[src/rtl/dmem_access_ctrl_pkg.sv]
// Shared definitions for the data-memory access controller.
//   - Load/store size codes seen by the extension stage (byte/half/word).
//   - Base byte-strobe patterns, shifted into lane position per access.
//   - Request-side FSM state encoding.
//   - Helpers for alignment check, strobe generation and store-lane shifting.
package dmem_access_ctrl_pkg;

    localparam logic [1:0] DMEM_EXT_BYTE = 2'b00;
    localparam logic [1:0] DMEM_EXT_HALF = 2'b01;
    localparam logic [1:0] DMEM_EXT_WORD = 2'b10;

    localparam logic [3:0] DMEM_STRB_BYTE = 4'b0001;
    localparam logic [3:0] DMEM_STRB_HALF = 4'b0011;
    localparam logic [3:0] DMEM_STRB_WORD = 4'b1111;

    typedef enum logic {
        ST_IDLE = 1'b0,
        ST_REQ  = 1'b1
    } req_state_e;

    // Any size code other than byte/half is handled as a word access.
    function automatic logic is_misaligned(input logic [1:0] size, input logic [1:0] ofs);
        case (size)
            DMEM_EXT_BYTE: is_misaligned = 1'b0;
            DMEM_EXT_HALF: is_misaligned = ofs[0];
            default:       is_misaligned = (ofs != 2'b00);
        endcase
    endfunction

    function automatic logic [3:0] lane_strobe(input logic [1:0] size, input logic [1:0] ofs);
        case (size)
            DMEM_EXT_BYTE: lane_strobe = DMEM_STRB_BYTE << ofs;
            DMEM_EXT_HALF: lane_strobe = DMEM_STRB_HALF << ofs;
            default:       lane_strobe = DMEM_STRB_WORD;
        endcase
    endfunction

    function automatic logic [31:0] lane_data(input logic [31:0] wdata, input logic [1:0] ofs);
        lane_data = wdata << {ofs, 3'b000};
    endfunction

endpackage

[src/rtl/dmem_access_ctrl_if.sv]
// Data-memory bus between the access controller (master) and memory (slave).
//   bus_req_valid/ready : request handshake
//   bus_req_addr        : word-aligned byte address
//   bus_req_we          : write enable
//   bus_req_wstrb       : byte lane strobes
//   bus_req_wdata       : lane-shifted store data
//   bus_rsp_valid       : in-order response, always accepted
//   bus_rsp_rdata       : load data word
interface dmem_access_ctrl_if;

    logic        bus_req_valid;
    logic        bus_req_ready;
    logic [31:0] bus_req_addr;
    logic        bus_req_we;
    logic [3:0]  bus_req_wstrb;
    logic [31:0] bus_req_wdata;
    logic        bus_rsp_valid;
    logic [31:0] bus_rsp_rdata;

    modport master (
        output bus_req_valid,
        output bus_req_addr,
        output bus_req_we,
        output bus_req_wstrb,
        output bus_req_wdata,
        input  bus_req_ready,
        input  bus_rsp_valid,
        input  bus_rsp_rdata
    );

    modport slave (
        input  bus_req_valid,
        input  bus_req_addr,
        input  bus_req_we,
        input  bus_req_wstrb,
        input  bus_req_wdata,
        output bus_req_ready,
        output bus_rsp_valid,
        output bus_rsp_rdata
    );

endinterface

[src/rtl/dmem_access_ctrl_meta_fifo.sv]
// In-order metadata queue for outstanding memory requests.
//   clk, rst_n         : clock, asynchronous active-low reset (clears pointers)
//   push, push_data    : enqueue (ignored when full unless popping the same cycle)
//   pop, pop_data      : dequeue head; pop_data shows the head combinationally
//   full, empty        : occupancy flags
module dmem_meta_fifo #(
    parameter int W     = 11,
    parameter int DEPTH = 2
) (
    input  logic         clk,
    input  logic         rst_n,
    input  logic         push,
    input  logic [W-1:0] push_data,
    input  logic         pop,
    output logic [W-1:0] pop_data,
    output logic         full,
    output logic         empty
);

    localparam int AW = $clog2(DEPTH);
    localparam logic [AW:0] PTR_ONE = 1;

    logic [W-1:0] mem [DEPTH];
    logic [AW:0]  wr_ptr;
    logic [AW:0]  rd_ptr;
    logic         do_push;
    logic         do_pop;

    // Extra pointer MSB distinguishes full from empty when the indices match.
    assign empty    = (wr_ptr == rd_ptr);
    assign full     = (wr_ptr[AW] != rd_ptr[AW]) && (wr_ptr[AW-1:0] == rd_ptr[AW-1:0]);
    assign do_pop   = pop & ~empty;
    assign do_push  = push & (~full | do_pop);
    assign pop_data = mem[rd_ptr[AW-1:0]];

    always_ff @(posedge clk or negedge rst_n) begin
        if (!rst_n) begin
            wr_ptr <= '0;
            rd_ptr <= '0;
        end else begin
            if (do_push) wr_ptr <= wr_ptr + PTR_ONE;
            if (do_pop)  rd_ptr <= rd_ptr + PTR_ONE;
        end
    end

    always_ff @(posedge clk) begin
        if (do_push) mem[wr_ptr[AW-1:0]] <= push_data;
    end

endmodule

[src/rtl/dmem_access_ctrl.sv]
// Load/store request stage feeding the load-extension stage.
// Accepts LSU ops, traps misaligned accesses, issues word-aligned bus
// requests with byte strobes and lane-shifted store data, and pairs each
// in-order response with its queued metadata.
//   clk, rst_n          : clock, asynchronous active-low reset
//   lsu_*               : op from EX (valid/ready handshake)
//   misalign_valid/addr : registered one-cycle misaligned-access exception
//   bus                 : data-memory bus (master side)
//   dmem_out/shift/ext_size/ext_unsign, load_valid, load_rd : load result
//   store_done          : store ack pulse
//   busy                : request queued or in flight
module dmem_access_ctrl
    import dmem_access_ctrl_pkg::*;
#(
    parameter int OUTSTANDING = 2,
    parameter int RD_W        = 5
) (
    input  logic            clk,
    input  logic            rst_n,
    input  logic            lsu_valid,
    output logic            lsu_ready,
    input  logic            lsu_is_store,
    input  logic [31:0]     lsu_addr,
    input  logic [31:0]     lsu_wdata,
    input  logic [1:0]      lsu_size,
    input  logic            lsu_unsign,
    input  logic [RD_W-1:0] lsu_rd,
    output logic            misalign_valid,
    output logic [31:0]     misalign_addr,
    dmem_access_ctrl_if.master bus,
    output logic [31:0]     dmem_out,
    output logic [1:0]      dmem_shift,
    output logic [1:0]      dmem_ext_size,
    output logic            dmem_ext_unsign,
    output logic            load_valid,
    output logic [RD_W-1:0] load_rd,
    output logic            store_done,
    output logic            busy
);

    // Metadata layout: {shift, size, unsign, rd, is_store}
    localparam int META_W = 2 + 2 + 1 + RD_W + 1;

    req_state_e        state_q;
    req_state_e        state_d;
    logic              req_valid_p1;
    logic [31:0]       req_addr_p1;
    logic              req_we_p1;
    logic [3:0]        req_wstrb_p1;
    logic [31:0]       req_wdata_p1;
    logic              rsp_arm;

    logic              mis_p0;
    logic              rsp_vld_p0;
    logic              slot_free_p0;
    logic              bus_free_p0;
    logic              req_vld_p0;
    logic              mis_vld_p0;
    logic [META_W-1:0] meta_push_p0;
    logic [META_W-1:0] meta_head_p0;
    logic              fifo_full;
    logic              fifo_empty;

    logic [1:0]        head_shift;
    logic [1:0]        head_size;
    logic              head_unsign;
    logic [RD_W-1:0]   head_rd;
    logic              head_is_store;

    // ---- p0: accept decision from EX inputs and current bus/queue state ----
    assign mis_p0       = is_misaligned(lsu_size, lsu_addr[1:0]);
    // Responses in the first cycle after reset release are dropped via rsp_arm.
    assign rsp_vld_p0   = bus.bus_rsp_valid & rsp_arm & ~fifo_empty;
    // A same-cycle pop frees a slot for a push even when the queue is full.
    assign slot_free_p0 = ~fifo_full | rsp_vld_p0;
    assign bus_free_p0  = ~req_valid_p1 | bus.bus_req_ready;
    assign lsu_ready    = mis_p0 | (slot_free_p0 & bus_free_p0);
    assign req_vld_p0   = lsu_valid & ~mis_p0 & slot_free_p0 & bus_free_p0;
    assign mis_vld_p0   = lsu_valid & mis_p0;
    assign meta_push_p0 = {lsu_addr[1:0], lsu_size, lsu_unsign, lsu_rd, lsu_is_store};

    assign {head_shift, head_size, head_unsign, head_rd, head_is_store} = meta_head_p0;

    dmem_meta_fifo #(
        .W     (META_W),
        .DEPTH (OUTSTANDING)
    ) u_meta_fifo (
        .clk       (clk),
        .rst_n     (rst_n),
        .push      (req_vld_p0),
        .push_data (meta_push_p0),
        .pop       (rsp_vld_p0),
        .pop_data  (meta_head_p0),
        .full      (fifo_full),
        .empty     (fifo_empty)
    );

    // ---- p1: request FSM and registered bus outputs ----
    always_ff @(posedge clk or negedge rst_n) begin
        if (!rst_n) state_q <= ST_IDLE;
        else        state_q <= state_d;
    end

    always_comb begin
        state_d = state_q;
        case (state_q)
            ST_IDLE: if (req_vld_p0) state_d = ST_REQ;
            ST_REQ:  if (bus.bus_req_ready && !req_vld_p0) state_d = ST_IDLE;
            default: state_d = ST_IDLE;
        endcase
    end

    always_comb begin
        req_valid_p1 = (state_q == ST_REQ);
    end

    // Payload only loads on a new accept, so it holds while the bus stalls.
    always_ff @(posedge clk or negedge rst_n) begin
        if (!rst_n) begin
            req_addr_p1  <= '0;
            req_we_p1    <= 1'b0;
            req_wstrb_p1 <= '0;
            req_wdata_p1 <= '0;
        end else if (req_vld_p0) begin
            req_addr_p1  <= {lsu_addr[31:2], 2'b00};
            req_we_p1    <= lsu_is_store;
            req_wstrb_p1 <= lane_strobe(lsu_size, lsu_addr[1:0]);
            req_wdata_p1 <= lane_data(lsu_wdata, lsu_addr[1:0]);
        end
    end

    assign bus.bus_req_valid = req_valid_p1;
    assign bus.bus_req_addr  = req_addr_p1;
    assign bus.bus_req_we    = req_we_p1;
    assign bus.bus_req_wstrb = req_wstrb_p1;
    assign bus.bus_req_wdata = req_wdata_p1;

    always_ff @(posedge clk or negedge rst_n) begin
        if (!rst_n) begin
            misalign_valid <= 1'b0;
            misalign_addr  <= '0;
        end else begin
            misalign_valid <= mis_vld_p0;
            if (mis_vld_p0) misalign_addr <= lsu_addr;
        end
    end

    // ---- p1: response pairing with queued metadata ----
    always_ff @(posedge clk or negedge rst_n) begin
        if (!rst_n) rsp_arm <= 1'b0;
        else        rsp_arm <= 1'b1;
    end

    always_ff @(posedge clk or negedge rst_n) begin
        if (!rst_n) begin
            load_valid      <= 1'b0;
            store_done      <= 1'b0;
            dmem_out        <= '0;
            dmem_shift      <= '0;
            dmem_ext_size   <= '0;
            dmem_ext_unsign <= 1'b0;
            load_rd         <= '0;
        end else begin
            load_valid <= rsp_vld_p0 & ~head_is_store;
            store_done <= rsp_vld_p0 & head_is_store;
            if (rsp_vld_p0 && !head_is_store) begin
                dmem_out        <= bus.bus_rsp_rdata;
                dmem_shift      <= head_shift;
                dmem_ext_size   <= head_size;
                dmem_ext_unsign <= head_unsign;
                load_rd         <= head_rd;
            end
        end
    end

    assign busy = ~fifo_empty | req_valid_p1;

endmodule

[src/flat_wrapper.sv]
// flat-port wrapper written by rule: the top's interface ports become plain ports
module dmem_access_ctrl_flat import dmem_access_ctrl_pkg::*;
#(
    parameter int OUTSTANDING = 2,
    parameter int RD_W        = 5
)
  (clk, rst_n, lsu_valid, lsu_ready, lsu_is_store, lsu_addr, lsu_wdata, lsu_size, lsu_unsign, lsu_rd, misalign_valid, misalign_addr, dmem_out, dmem_shift, dmem_ext_size, dmem_ext_unsign, load_valid, load_rd, store_done, busy, bus_bus_req_valid, bus_bus_req_addr, bus_bus_req_we, bus_bus_req_wstrb, bus_bus_req_wdata, bus_bus_req_ready, bus_bus_rsp_valid, bus_bus_rsp_rdata);
  dmem_access_ctrl_if bus_i ();
  input  logic clk;
  input  logic rst_n;
  input  logic lsu_valid;
  output logic lsu_ready;
  input  logic lsu_is_store;
  input  logic [31:0] lsu_addr;
  input  logic [31:0] lsu_wdata;
  input  logic [1:0] lsu_size;
  input  logic lsu_unsign;
  input  logic [RD_W-1:0] lsu_rd;
  output logic misalign_valid;
  output logic [31:0] misalign_addr;
  output logic [31:0] dmem_out;
  output logic [1:0] dmem_shift;
  output logic [1:0] dmem_ext_size;
  output logic dmem_ext_unsign;
  output logic load_valid;
  output logic [RD_W-1:0] load_rd;
  output logic store_done;
  output logic busy;
  output wire logic [$bits(bus_i.bus_req_valid)-1:0] bus_bus_req_valid;
  output wire logic [$bits(bus_i.bus_req_addr)-1:0] bus_bus_req_addr;
  output wire logic [$bits(bus_i.bus_req_we)-1:0] bus_bus_req_we;
  output wire logic [$bits(bus_i.bus_req_wstrb)-1:0] bus_bus_req_wstrb;
  output wire logic [$bits(bus_i.bus_req_wdata)-1:0] bus_bus_req_wdata;
  input wire logic [$bits(bus_i.bus_req_ready)-1:0] bus_bus_req_ready;
  input wire logic [$bits(bus_i.bus_rsp_valid)-1:0] bus_bus_rsp_valid;
  input wire logic [$bits(bus_i.bus_rsp_rdata)-1:0] bus_bus_rsp_rdata;
  assign bus_bus_req_valid = bus_i.bus_req_valid;
  assign bus_bus_req_addr = bus_i.bus_req_addr;
  assign bus_bus_req_we = bus_i.bus_req_we;
  assign bus_bus_req_wstrb = bus_i.bus_req_wstrb;
  assign bus_bus_req_wdata = bus_i.bus_req_wdata;
  assign bus_i.bus_req_ready = bus_bus_req_ready;
  assign bus_i.bus_rsp_valid = bus_bus_rsp_valid;
  assign bus_i.bus_rsp_rdata = bus_bus_rsp_rdata;
  dmem_access_ctrl #(.OUTSTANDING(OUTSTANDING), .RD_W(RD_W)) u_core (.clk(clk), .rst_n(rst_n), .lsu_valid(lsu_valid), .lsu_ready(lsu_ready), .lsu_is_store(lsu_is_store), .lsu_addr(lsu_addr), .lsu_wdata(lsu_wdata), .lsu_size(lsu_size), .lsu_unsign(lsu_unsign), .lsu_rd(lsu_rd), .misalign_valid(misalign_valid), .misalign_addr(misalign_addr), .bus(bus_i), .dmem_out(dmem_out), .dmem_shift(dmem_shift), .dmem_ext_size(dmem_ext_size), .dmem_ext_unsign(dmem_ext_unsign), .load_valid(load_valid), .load_rd(load_rd), .store_done(store_done), .busy(busy));
endmodule
[config.mk]
export PLATFORM = asap7
export DESIGN_NAME = dmem_access_ctrl_flat
export DESIGN_NICKNAME = d
export VERILOG_FILES = /design/src/rtl/dmem_access_ctrl_pkg.sv /design/src/rtl/dmem_access_ctrl_if.sv /design/src/rtl/dmem_access_ctrl_meta_fifo.sv /design/src/rtl/dmem_access_ctrl.sv /design/src/flat_wrapper.sv
export SDC_FILE = /design/constraint.sdc
export NUM_CORES = 1
export LEC_CHECK = 0
export ABC_AREA = 1
export BUFFER_PORTS_ARGS = -buffer_cell BUFx2_ASAP7_75t_R
export CAP_MARGIN = 20
export CORE_UTILIZATION = 37
export CORNER = TC
export CTS_BUF_LIST = BUFx4_ASAP7_75t_R BUFx8_ASAP7_75t_R
export DETAILED_ROUTE_END_ITERATION = 7
export SLEW_MARGIN = 30
export SYNTH_ARGS = -nofsm -noshare
export SYNTH_HDL_FRONTEND = slang
export SYNTH_SLANG_ARGS = --single-unit
[constraint.sdc]
# times in ps, capacitances in fF
create_clock -name clk -period 380 [get_ports clk]
set_clock_uncertainty 5 [all_clocks]
set_input_delay 57 -clock clk [delete_from_list [all_inputs] [get_ports clk]]
set_output_delay 57 -clock clk [all_outputs]
set_load 1 [all_outputs]
### Yosys cells after proc, flatten, opt, wreduce, memory -nomap -nowiden

Memory sizes are Yosys's and may differ from the RTL's.
Cells that the tools add are included.

* add/subtract/negate cells: 2
* equal/unequal tests: 4
* shift operators: 3
* mux-type cells: 7
* bitwise operators: 21
* reductions and logical operators: 7

Operators with widths (count)
* left shift 32 x 5 -> 32 bit: 1
* AND 1 bit: 11
* case mux 4 bit (2 select lines): 1
* NOT 1 bit: 5
* bitwise OR 1 bit: 5
* adder 2 x 1 -> 2 bit, second input constant: 2
* 2-to-1 mux 1 bit: 4
* case mux 1 bit (2 select lines): 2
* left shift 1 x 2 -> 4 bit, first input constant: 1
* left shift 2 x 2 -> 4 bit, first input constant: 1
* logical AND 1 bit: 3
* equality test 2 x 1 -> 1 bit, second input constant: 1
* equality test 2 bit: 1
* zero test 1 bit: 2
* zero test 2 bit: 1
* nonzero test 2 bit: 1
* equality test 1 bit: 1
* inequality test 1 bit: 1

* bits in registers: 150
* bits in writable memories: 22
* output and inout bits: 149
* logic and storage cells: 62
* memories: 1

Memory list
* u_core.u_meta_fifo.mem: words 2, bits a word 11, rd ports 1, clocked after Yosys merged registers in 0, wr ports 1, line dmem_access_ctrl_meta_fifo.sv:23 `logic [W-1:0] mem [DEPTH];`

### Logic depth before layout (Yosys ltp)

Gate-level depths: netlist (run 1).

* word-level depth: 10
* depth in mapped cells: 9
* mapped depth without buffers: 8

### Modules after synthesis

A second synthesis (run 1) with hierarchy kept.

* cell total of the unflattened synthesis: 955
* area, all modules: 129.733 µm²

Modules (own cells, without submodules)
* dmem_access_ctrl: instances 1, cells an instance 801, area each 109.773 µm², seq. area each 55.346 µm²
* dmem_meta_fifo: instances 1, cells an instance 154, area each 19.960 µm², seq. area each 7.932 µm²

### Worst setup path after synthesis (run 1)

No wires, ideal clock.

* kind: reg-to-reg
* from: register u_core.u_meta_fifo.wr_ptr[1]
* to: register u_core.dmem_out[20]
* arrival: 247.6 ps
* path slack: 108.7 ps
* cell stages (with the launch flop): 9
* path through: DFFASRHQNx1 > XNOR2x2 > INVx1 > OAI21x1 > NOR2x2 > BUFx12f > BUFx12f > NOR2x1 > AO21x2

* longest elaborated chain between the ends: 4

Ends and longest elaborated chain
* from (decl): line dmem_access_ctrl_meta_fifo.sv:24 `logic [AW:0] wr_ptr;`
* from (signal assigned): line dmem_access_ctrl_meta_fifo.sv:41 `if (do_push) wr_ptr <= wr_ptr + PTR_ONE;`
* equality test 2 bit: line dmem_access_ctrl_meta_fifo.sv:30 `assign empty = (wr_ptr == rd_ptr);`
* NOT 1 bit: line dmem_access_ctrl.sv:73 `assign rsp_vld_p0 = bus.bus_rsp_valid & rsp_arm & ~fifo_empty;`
* AND 1 bit: line dmem_access_ctrl.sv:73
* logical AND 1 bit: line dmem_access_ctrl.sv:166 `if (rsp_vld_p0 && !head_is_store) begin`
* to (signal assigned): line dmem_access_ctrl.sv:167 `dmem_out <= bus.bus_rsp_rdata;`
* to (decl): line dmem_access_ctrl.sv:31 `output logic [31:0] dmem_out,`

No other way between the ends.
A chain may end at the register's enable or synchronous reset.

### Final worst setup path (run 1)

* from: register u_core.u_meta_fifo.wr_ptr[0]
* to: output port lsu_ready

* longest elaborated chain between the ends: 6
* elaborated cells on any way between the ends: 9
* classes of those cells: 2 x eq/ne; 6 x bitwise; 1 x reduce/logical

Ends and longest elaborated chain
* equality test 2 bit or equality test 1 bit (tied branches): line dmem_access_ctrl_meta_fifo.sv:30, dmem_access_ctrl_meta_fifo.sv:31
* NOT 1 bit or logical AND 1 bit (tied branches): line dmem_access_ctrl.sv:73, dmem_access_ctrl_meta_fifo.sv:31
* AND 1 bit or NOT 1 bit (tied branches): line dmem_access_ctrl.sv:73, dmem_access_ctrl.sv:75
* bitwise OR 1 bit *: line dmem_access_ctrl.sv:75 `assign slot_free_p0 = ~fifo_full | rsp_vld_p0;`
* AND 1 bit *: line dmem_access_ctrl.sv:77 `assign lsu_ready = mis_p0 | (slot_free_p0 & bus_free_p0);`
* bitwise OR 1 bit *: line dmem_access_ctrl.sv:77
* to (decl): line flat_wrapper.sv:12 `output logic lsu_ready;`

Mark *: on every way between the ends. The rest lies on a longest branch, timed or not.

==> results of run 1 <==
==> state kept, by name, indices dropped and copies added, names as in the netlist, 4 cells and up <==
name and cells:
u_core.load_rd 5, u_core.misalign_addr 32, u_core.bus.bus_req_wdata 32, u_core.u_meta_fifo.mem 22, u_core.bus.bus_req_wstrb 4, u_core.dmem_out 32, u_core.bus.bus_req_addr 30
==> synthesized netlist by cell type (all sizes together) <==
cell type / n / share of area, %
OR3: 1 / 0.069
AOI21: 1 / 0.092
OR4: 1 / 0.081
AND2: 1 / 0.069
NAND2: 120 / 8.4
XNOR2: 2 / 0.25
AO21: 106 / 7.5
INV: 190 / 6.6
NOR2: 79 / 5.6
XOR2: 4 / 0.52
DFFASRHQN: 150 / 45
TIEHI: 1 / 0.035
NAND3: 22 / 2.8
BUF: 58 / 4.3
AND3: 39 / 2.7
OAI21: 102 / 9.4
TIELO: 1 / 0.035
OA21: 17 / 1.4
DFFHQN: 22 / 5.1
==> layer usage <==
layer	wire length (um)	part of all wire, %	GRT usage [%]	up-vias
M2	1110	39	19.1	4927
M1	-	-	-	3580
M7	0	0	0	-
M6	0	0	0	0
M3	1330	46	16.2	470
M4	297	10	3.48	129
M5	133	4.6	2.49	0
==> how the worst max path moves through the flow <==
stage,slack [ps],from,cells after the start,end
floorplan,109,u_core.u_meta_fifo.wr_ptr[1],8,u_core.dmem_out[20]
global placement,49,u_core.u_meta_fifo.rd_ptr[0],7,u_core.u_meta_fifo.wr_ptr[0]
detailed placement,49,u_core.u_meta_fifo.rd_ptr[0],7,u_core.u_meta_fifo.wr_ptr[0]
CTS,28,u_core.u_meta_fifo.wr_ptr[0],5,lsu_ready
global route,18,u_core.u_meta_fifo.wr_ptr[0],5,lsu_ready
finish,32,u_core.u_meta_fifo.wr_ptr[0],5,lsu_ready
==> cell usage in the layout, fill, tap and decap left out <==
cell         count
AND2x2           1
AND3x1          39
AO21x1          96
AO21x2          10
AOI21x1          1
BUFx2          332
BUFx3           13
BUFx4            4
BUFx6f           8
BUFx8           17
DFFASRHQNx1    150
DFFHQNx1        22
INVx1          189
INVx2            2
INVx3            2
INVx4            3
INVx5            4
INVx6            2
NAND2x1        118
NAND2x2          2
NAND3x1         22
NOR2x1          76
NOR2x2           3
OA21x2          17
OAI21x1        102
OR3x1            1
OR4x1            1
TIEHIx1        151
TIELOx1          2
XNOR2x2          2
XOR2x1           1
XOR2x2           3
==> through the flow <==
stage	utilization [%]	cells
6_report	48.0	1532
3_5_place_dp	45.1	1423
5_1_grt	48.0	1532
2_1_floorplan	-	1068
3_3_place_gp	45.1	1423
4_1_cts	48.0	1531
==> final cells by class <==
class	instances	area (sq um)	area share, %
clock buffers	20	3.28	2.02
clock inverters	12	1.11	0.683
inverters	190	8.33	5.13
multi-input cells	495	49.1	30.2
flip-flops and latches	172	63.3	39.0
well taps	136	3.97	2.44
tie cells	153	6.69	4.12
repair buffers	354	26.6	16.4
==> worst min-delay path: stages <==
cell	delay (ps)
BUFx2	21
NAND2x1	17
OAI21x1	9
==> kinds of logic (layout without fill, tap and decap cells) <==
family / Yosys count / in the layout / share of synthesized area (%)
XOR/XNOR: 6 / 6 / 0.774
other: 2 / 153 / 0.0693
flip-flops: 172 / 172 / 50.1
buffers and inverters: 248 / 576 / 10.9
AND/OR/NAND/NOR: 263 / 263 / 19.7
AO/OA/AOI/OAI: 226 / 226 / 18.4
==> power by group <==
| part | internal [uW] | total [uW] | switching [uW] | leakage (uW) |
|---|---|---|---|---|
| logic | 472 | 1050 | 576 | 0.0700 |
| clock network | 181 | 391 | 210 | 0.00575 |
| registers | 819 | 951 | 132 | 0.0303 |
| total | 1470 | 2390 | 918 | 0.106 |
==> what timing repair did <==
item	in CTS	in global routing
hold buffers	76	1
endpoints found under the setup margin	0	0
hold endpoints to repair	107	2
==> impl_metrics.yaml, run 1 <==
global_routing:
  grt_max_degree: 63
  grt.overflow.total: 0
  grt_pass1_wl_mm: 4.45
  grt_pass1_vias: 8643
  track_usage_pct: 8.38
clocking:
  clock_sinks: 172
  numCtsBuffers: 17
  cts_setup_buffers: 0
  clkSlewWorstSetupHoldPaths_ps: 19
  ctsLongestPathBuffers: 2
  clk_latency_ps: 80
  cts_resized: 0
  root_buffer: "BUFx4"
  cts_max_level: 4
  cts_tree: "built"
timing:
  worst_pin_slew_ps: 156
  worst_slack_ps: 32.4
  fmax_ghz: 2.88
  setup_viol: 0
  holdWs_ps: 5.02
  timing.slew.headroom_pct: 51.3
  rsz0062_at_grt: "no"
  tns_ps: 0
  finalWorstPathRequiredPeriod_ps: 348
  post-route-period-util_pct: 91.5
  slew_violations: 0
  final_hold_viol_count: 0
route:
  drtPass1Iterations: 3
  via_per_inst: 5.94
  dr.first_iter.drc_count: 172
  num_vias: 9106
  route.detailed.drc: 0
  post_drt_wl_per_cell_um: 1.88
  totalWireLength_mm: 2.87
  ant_nets: 0
worst_setup_path:
  ff2ff_path_depth: 8
  cpMaxStageDelayCell: "DFFASRHQNx1"
  startpoint_type: "register"
  crit_family: "flip-flops"
  timing_worst_setup_path_type: "reg2out"
  critPathBufInv: 1
  r2r_start: "u_core.u_meta_fifo.rd_ptr[0]"
  worstPathCellList: "XOR2x1, NOR2x1, AOI21x1, AO21x1, BUFx2"
  r2r_end: "u_core.dmem_out[22]"
  arrival_ps: 286
  r2r_slack_ps: 47
  path_max_fanout: 5
  worstPathRequired_ps: 318
  critPathMaxStageDelay_ps: 82
  cp-end-kind: "output pin"
yosys:
  synth_cell_types: 29
  syn_area_per_cell_sq_um: 0.138
  ys_seq_elements: 172
  syn_area_sq_um: 126
  synth_seq_area_share_pct: 50.1
  synthCells: 917
  ys_warn_count: 1
layout:
  n_fill_cell: 1839
  area_delta_synth_final_pct: 28.6
  antenna_cells: 0
  design_area_sq_um: 162
  nNetsFinal: 1493
  layout-drive-gt1-share_pct: 30.4
worst_hold_path:
  min_from: "lsu_is_store"
  holdPathEnd: "u_core.bus.bus_req_we"
  hold_path_class: "in2reg"
  holdPathStages: 3
placed_design:
  place_ws_ps: 48.8
  port-buffer-count: 256
  place_congestion: 0.558
  hpwl_mm: 2.10
  dpl_cell_area_sq_um: 152
pwr:
  vdd_drop_max_v: 0.00441
  powerDensity_nw_per_um2: 14700
  leakage_uw: 0.106
  fin_total_pwr_uw: 2390
die:
  core_area_sq_um: 338
  start_util_pct: 37.3
  die_x_um: 20.5
  rows: 68
  die_area_sq_um: 419
  boundaryPins: 259
  die_y_um: 20.5
flow_run:
  drv_cap: 0
outcome:
  outcome: "complete, no violations"
No activity file was read; power rests on OpenSTA's default activity.
==> run 2: changes to the inputs <==
- SYNTH_HIERARCHICAL: default -> 1
- SYNTH_MINIMUM_KEEP_SIZE: default -> 0
==> impl_metrics.yaml, run 2 <==
outcome:
  outcome: "complete, no violations"
global_routing:
  grt_max_degree: 66
  grt_pass1_wl_mm: 4.77
  grt_pass1_vias: 9197
  track_usage_pct: 8.65
  grt.overflow.total: 0
yosys:
  synth_seq_area_share_pct: 48.8
  synth_cell_types: 29
  synth_ff_type: "DFFASRHQNx1"
  ys_async_sr_fraction_pct: 87.2
  syn_area_per_cell_sq_um: 0.136
  synthCells: 955
  synth_area_leaders: "DFFASRHQNx1, OAI21x1, INVx1, DFFHQNx1, AOI21x1"
  yosysTopAreaCell: "DFFASRHQNx1"
  ys_warn_count: 34
  ys_top_cells_by_count: "INVx1, OAI21x1, DFFASRHQNx1"
  ys_seq_elements: 172
  syn_area_sq_um: 130
  synth_top_area_share_pct: 43.8
  synth.most_common_cell: "INVx1"
worst_setup_path:
  r2r_slack_ps: 31
  timing_worst_setup_path_type: "reg2out"
  path_max_fanout: 3
  worstPathRequired_ps: 318
  arrival_ps: 301
  startpoint_type: "register"
  cp-end-kind: "output pin"
timing:
  timing.slew.headroom_pct: 31.8
  tns_ps: 0
  slew_violations: 0
  worst_pin_slew_ps: 218
  rsz0062_at_grt: "no"
  worst_slack_ps: 17.2
  finalWorstPathRequiredPeriod_ps: 363
  setup_viol: 0
  post-route-period-util_pct: 95.5
  final_hold_viol_count: 0
  fmax_ghz: 2.76
die:
  die_area_sq_um: 430
  start_util_pct: 37.3
  core_area_sq_um: 348
  boundaryPins: 259
  die_y_um: 20.7
  rows: 69
  die_x_um: 20.7
layout:
  area_delta_synth_final_pct: 29.6
  layout_common_cells: "BUFx2, INVx1, OAI21x1, TIEHIx1, DFFASRHQNx1"
  seq_area_sq_um: 63.3
  mostFrequentLayoutCell: "BUFx2"
  n_fill_cell: 1915
  multi_input_area_sq_um: 50.5
  layout-drive-gt1-share_pct: 29.9
  design_area_sq_um: 168
  nNetsFinal: 1540
  antenna_cells: 0
pwr:
  powerDensity_nw_per_um2: 15300
  vdd_drop_max_v: 0.00544
  leakage_uw: 0.111
  fin_total_pwr_uw: 2570
route:
  dr.first_iter.drc_count: 116
  num_vias: 9718
  route.detailed.drc: 0
  totalWireLength_mm: 3.04
  wl_m4_um: 254
  ant_nets: 0
  m2_length_mm: 1.21
  m3_length_mm: 1.43
  post_drt_wl_per_cell_um: 1.92
  via_per_inst: 6.15
  drtPass1Iterations: 3
  highest_layer: "M5"
clocking:
  root_buffer: "BUFx4"
  clk_latency_ps: 81
  clkSlewWorstSetupHoldPaths_ps: 20
  cts_max_level: 4
  numCtsBuffers: 17
  clock_sinks: 172
  cts_tree: "built"
  ctsLongestPathBuffers: 2
worst_hold_path:
  hold_path_class: "in2async"
placed_design:
  dpl_cell_area_sq_um: 156
  place_ws_ps: 19.4
  port-buffer-count: 256
  hpwl_mm: 2.20
  place_congestion: 0.552
flow_run:
  drv_cap: 0
run 2: timing repair:
item	in CTS	in global routing
endpoints found under the setup margin	1	1
gates resized for setup	0	3
hold endpoints to repair	153	0
pin swaps	4	3
setup buffers	5	3
hold buffers	81	0
run 2: cell type report:
| cell class | instances | area share (%) |
|---|---|---|
| Clock inverter | 13 | 1.14 |
| Tie cell | 153 | 3.98 |
| Clock buffer | 19 | 1.93 |
| Sequential cell | 172 | 37.6 |
| Tap cell | 138 | 2.39 |
| Timing Repair Buffer | 368 | 16.5 |
| Inverter | 241 | 6.33 |
| Multi-Input combinational cell | 477 | 30.0 |
run 2: final timing paths:
kind / end / startpoint / cells past startpoint
max in group asynchronous: u_core/dmem_out[13] / rst_n / 3
max reg2reg: u_core/u_meta_fifo/wr_ptr[0] / u_core/u_meta_fifo/rd_ptr[1] / 13
min: u_core/misalign_addr[15] / rst_n / 2
max: lsu_ready / u_core/u_meta_fifo/wr_ptr[1] / 8
min reg2reg: u_core/misalign_addr[23] / u_core/misalign_addr[23] / 1
min in group clk: u_core/bus.bus_req_addr[19] / lsu_addr[19] / 4
run 2: through the flow:
step / hold WS [ps] / utilization (%) / std cells
after detailed placement: 53.3 / 44.9 / 1460
final: 7.50 / 48.3 / 1581
after floorplan: 30.8 / - / 1105
after CTS: 1.29 / 48.2 / 1578
after global placement: 52.5 / 44.9 / 1460
after global routing: 0.992 / 48.3 / 1581
run 2: critical path, cell delays in order (launching register included):
cell and delay [ps]:
DFFASRHQNx1 65, XOR2x2 36, INVx2 10, AND2x4 21, NOR2x2 13, NAND2x2 15
AOI21x1 13, OR2x2 24, BUFx2 21
run 2: cell families after synthesis:
group | share of synthesized area [%]
buf+inv | 12.3
other cells | 0.101
xor+xnor | 0.753
compound gates | 26.8
simple gates | 11.3
flops | 48.8
run 2: per-layer routing:
| layer | up-vias | GRT usage [%] |
|---|---|---|
| M2 | 5292 | 19.7 |
| M1 | 3742 | - |
| M6 | 0 | 0 |
| M7 | - | 0 |
| M3 | 525 | 16.8 |
| M5 | 0 | 2.82 |
| M4 | 159 | 3.20 |
run 2: power breakdown:
part | total (uW) | switching [uW] | internal, uW | leakage, uW
Clock | 402 | 218 | 184 | 0.00602
Combinational | 1270 | 770 | 504 | 0.0745
Sequential | 899 | 78.1 | 820 | 0.0306
==> run 3: changes to the inputs <==
- RECOVER_POWER: default -> 100
==> impl_metrics.yaml, run 3 (synthesis results as in run 2) <==
die:
  start_util_pct: 37.3
  die_x_um: 20.7
  die_y_um: 20.7
  boundaryPins: 259
  rows: 69
  die_area_sq_um: 430
  core_area_sq_um: 348
pwr:
  switching_share_pct: 41.5
  vdd_drop_max_v: 0.00520
  leakage_uw: 0.110
  p_int_uw: 1500
  combPwrFrac_pct: 49.3
  fin_total_pwr_uw: 2560
  p_clk_share_pct: 15.7
  seqPwrFrac_pct: 35.0
  powerDensity_nw_per_um2: 15300
  p_sw_uw: 1060
timing:
  finalWorstPathRequiredPeriod_ps: 367
  timing.slew.headroom_pct: -5.51
  setup_viol: 0
  post-route-period-util_pct: 96.6
  worst_pin_slew_ps: 338
  final_hold_viol_count: 0
  rsz0062_at_grt: "no"
  tns_ps: 0
  fmax_ghz: 2.73
  slew_violations: 33
route:
  totalWireLength_mm: 3.04
  route.detailed.drc: 0
  via_per_inst: 6.16
  num_vias: 9734
  post_drt_wl_per_cell_um: 1.92
  ant_nets: 0
  dr.first_iter.drc_count: 106
  drtPass1Iterations: 3
placed_design:
  hpwl_mm: 2.20
  port-buffer-count: 256
  place_congestion: 0.552
clocking:
  clk_latency_ps: 81
  ctsLongestPathBuffers: 2
  cts_max_level: 4
  clkSlewWorstSetupHoldPaths_ps: 20
  root_buffer: "BUFx4"
  clock_sinks: 172
  cts_tree: "built"
  numCtsBuffers: 17
outcome:
  outcome: "complete, but fails checks"
  violations: "slew limit"
global_routing:
  track_usage_pct: 8.65
  grt_max_degree: 66
  grt_pass1_wl_mm: 4.77
  grt.overflow.total: 0
  grt_pass1_vias: 9197
worst_hold_path:
  hold_path_class: "in2reg"
  min_from: "lsu_addr[19]"
layout:
  multi_input_area_sq_um: 50.5
  seq_area_sq_um: 63.3
  antenna_cells: 0
  nNetsFinal: 1540
  layout_common_cells: "BUFx2, INVx1, OAI21x1, TIEHIx1, DFFASRHQNx1"
  layout-drive-gt1-share_pct: 29.9
  mostFrequentLayoutCell: "BUFx2"
  n_fill_cell: 1925
  area_delta_synth_final_pct: 29.2
worst_setup_path:
  worstPathRequired_ps: 434
  timing_worst_setup_path_type: "reg2reg"
  startpoint: "u_core/u_meta_fifo/rd_ptr[1]"
  path_max_fanout: 52
  startpoint_type: "register"
  r2r_start: "u_core/u_meta_fifo/rd_ptr[1]"
  arrival_ps: 420
  cp-end-kind: "register"
flow_run:
  drv_cap: 0
run 3: cell type report:
class	instances	area share [%]
clock buffer	19	1.94
clock inverter	13	1.15
inverter	241	6.35
multi-input combinational	477	30.1
sequential	172	37.7
tap	138	2.40
tie	153	3.99
timing repair buffer	368	16.3
run 3: per-stage QoR:
| stage | cells | setup slack [ps] | util, % | instance area [sq um] | hold WS (ps) |
|---|---|---|---|---|---|
| floorplan | 1105 | -11.2 | - | 137 | 30.8 |
| global placement | 1460 | 22.9 | 44.9 | 156 | 52.5 |
| detailed placement | 1460 | 19.4 | 44.9 | 156 | 53.3 |
| CTS | 1578 | 0.671 | 48.2 | 168 | 1.29 |
| global route | 1581 | 1.60 | 48.2 | 168 | 0.992 |
| finish | 1581 | 13.1 | 48.2 | 168 | 8.35 |
run 3: layer usage:
metal  vias up  routed length [um]  track usage [%]
M1        3742                   -                -
M2        5288                1200             19.7
M3         545                1430             16.8
M4         159                 261             3.20
M5           0                 141             2.82
M6           0                   0                0
M7           -                   0                0
run 3: final timing paths:
check / slack [ps] / end / cells after the start
worst max-delay path: 13 / u_core/bus.bus_req_wdata[21] / 10
min in group asynchronous: 35 / u_core/misalign_addr[15] / 2
max in group asynchronous: 154 / u_core/dmem_out[13] / 3
worst min-delay path: 8 / u_core/bus.bus_req_addr[19] / 4
worst min register to register: 52 / u_core/misalign_addr[23] / 1
worst max register to register: 13 / u_core/bus.bus_req_wdata[21] / 10
run 3: power by group through the flow:
stage	registers [uW]	clock network, uW	logic (uW)
2_1_floorplan	907	0	933
3_3_place_gp	914	0	1230
3_5_place_dp	916	0	1240
4_1_cts	900	410	1270
5_1_grt	909	424	1340
6_report	899	402	1260
run 3: critical path: stages (launching register included):
cell and delay, ps:
DFFASRHQNx1 65, XOR2x2 42, INVx2 9, AND2x4 22
NOR2x2 12, NAND2x2 11, AOI21x1 14, BUFx3 22
NAND2x2 13, BUFx4 70, OAI21x1 32
run 3: timing repair:
item                       in CTS  in global routing
hold buffers                   81                  0
resized for setup               0                  3
hold endpoints to repair      153                  0
pin swaps                       4                  3
setup buffers                   5                  3
setup endpoints to repair       1                  1
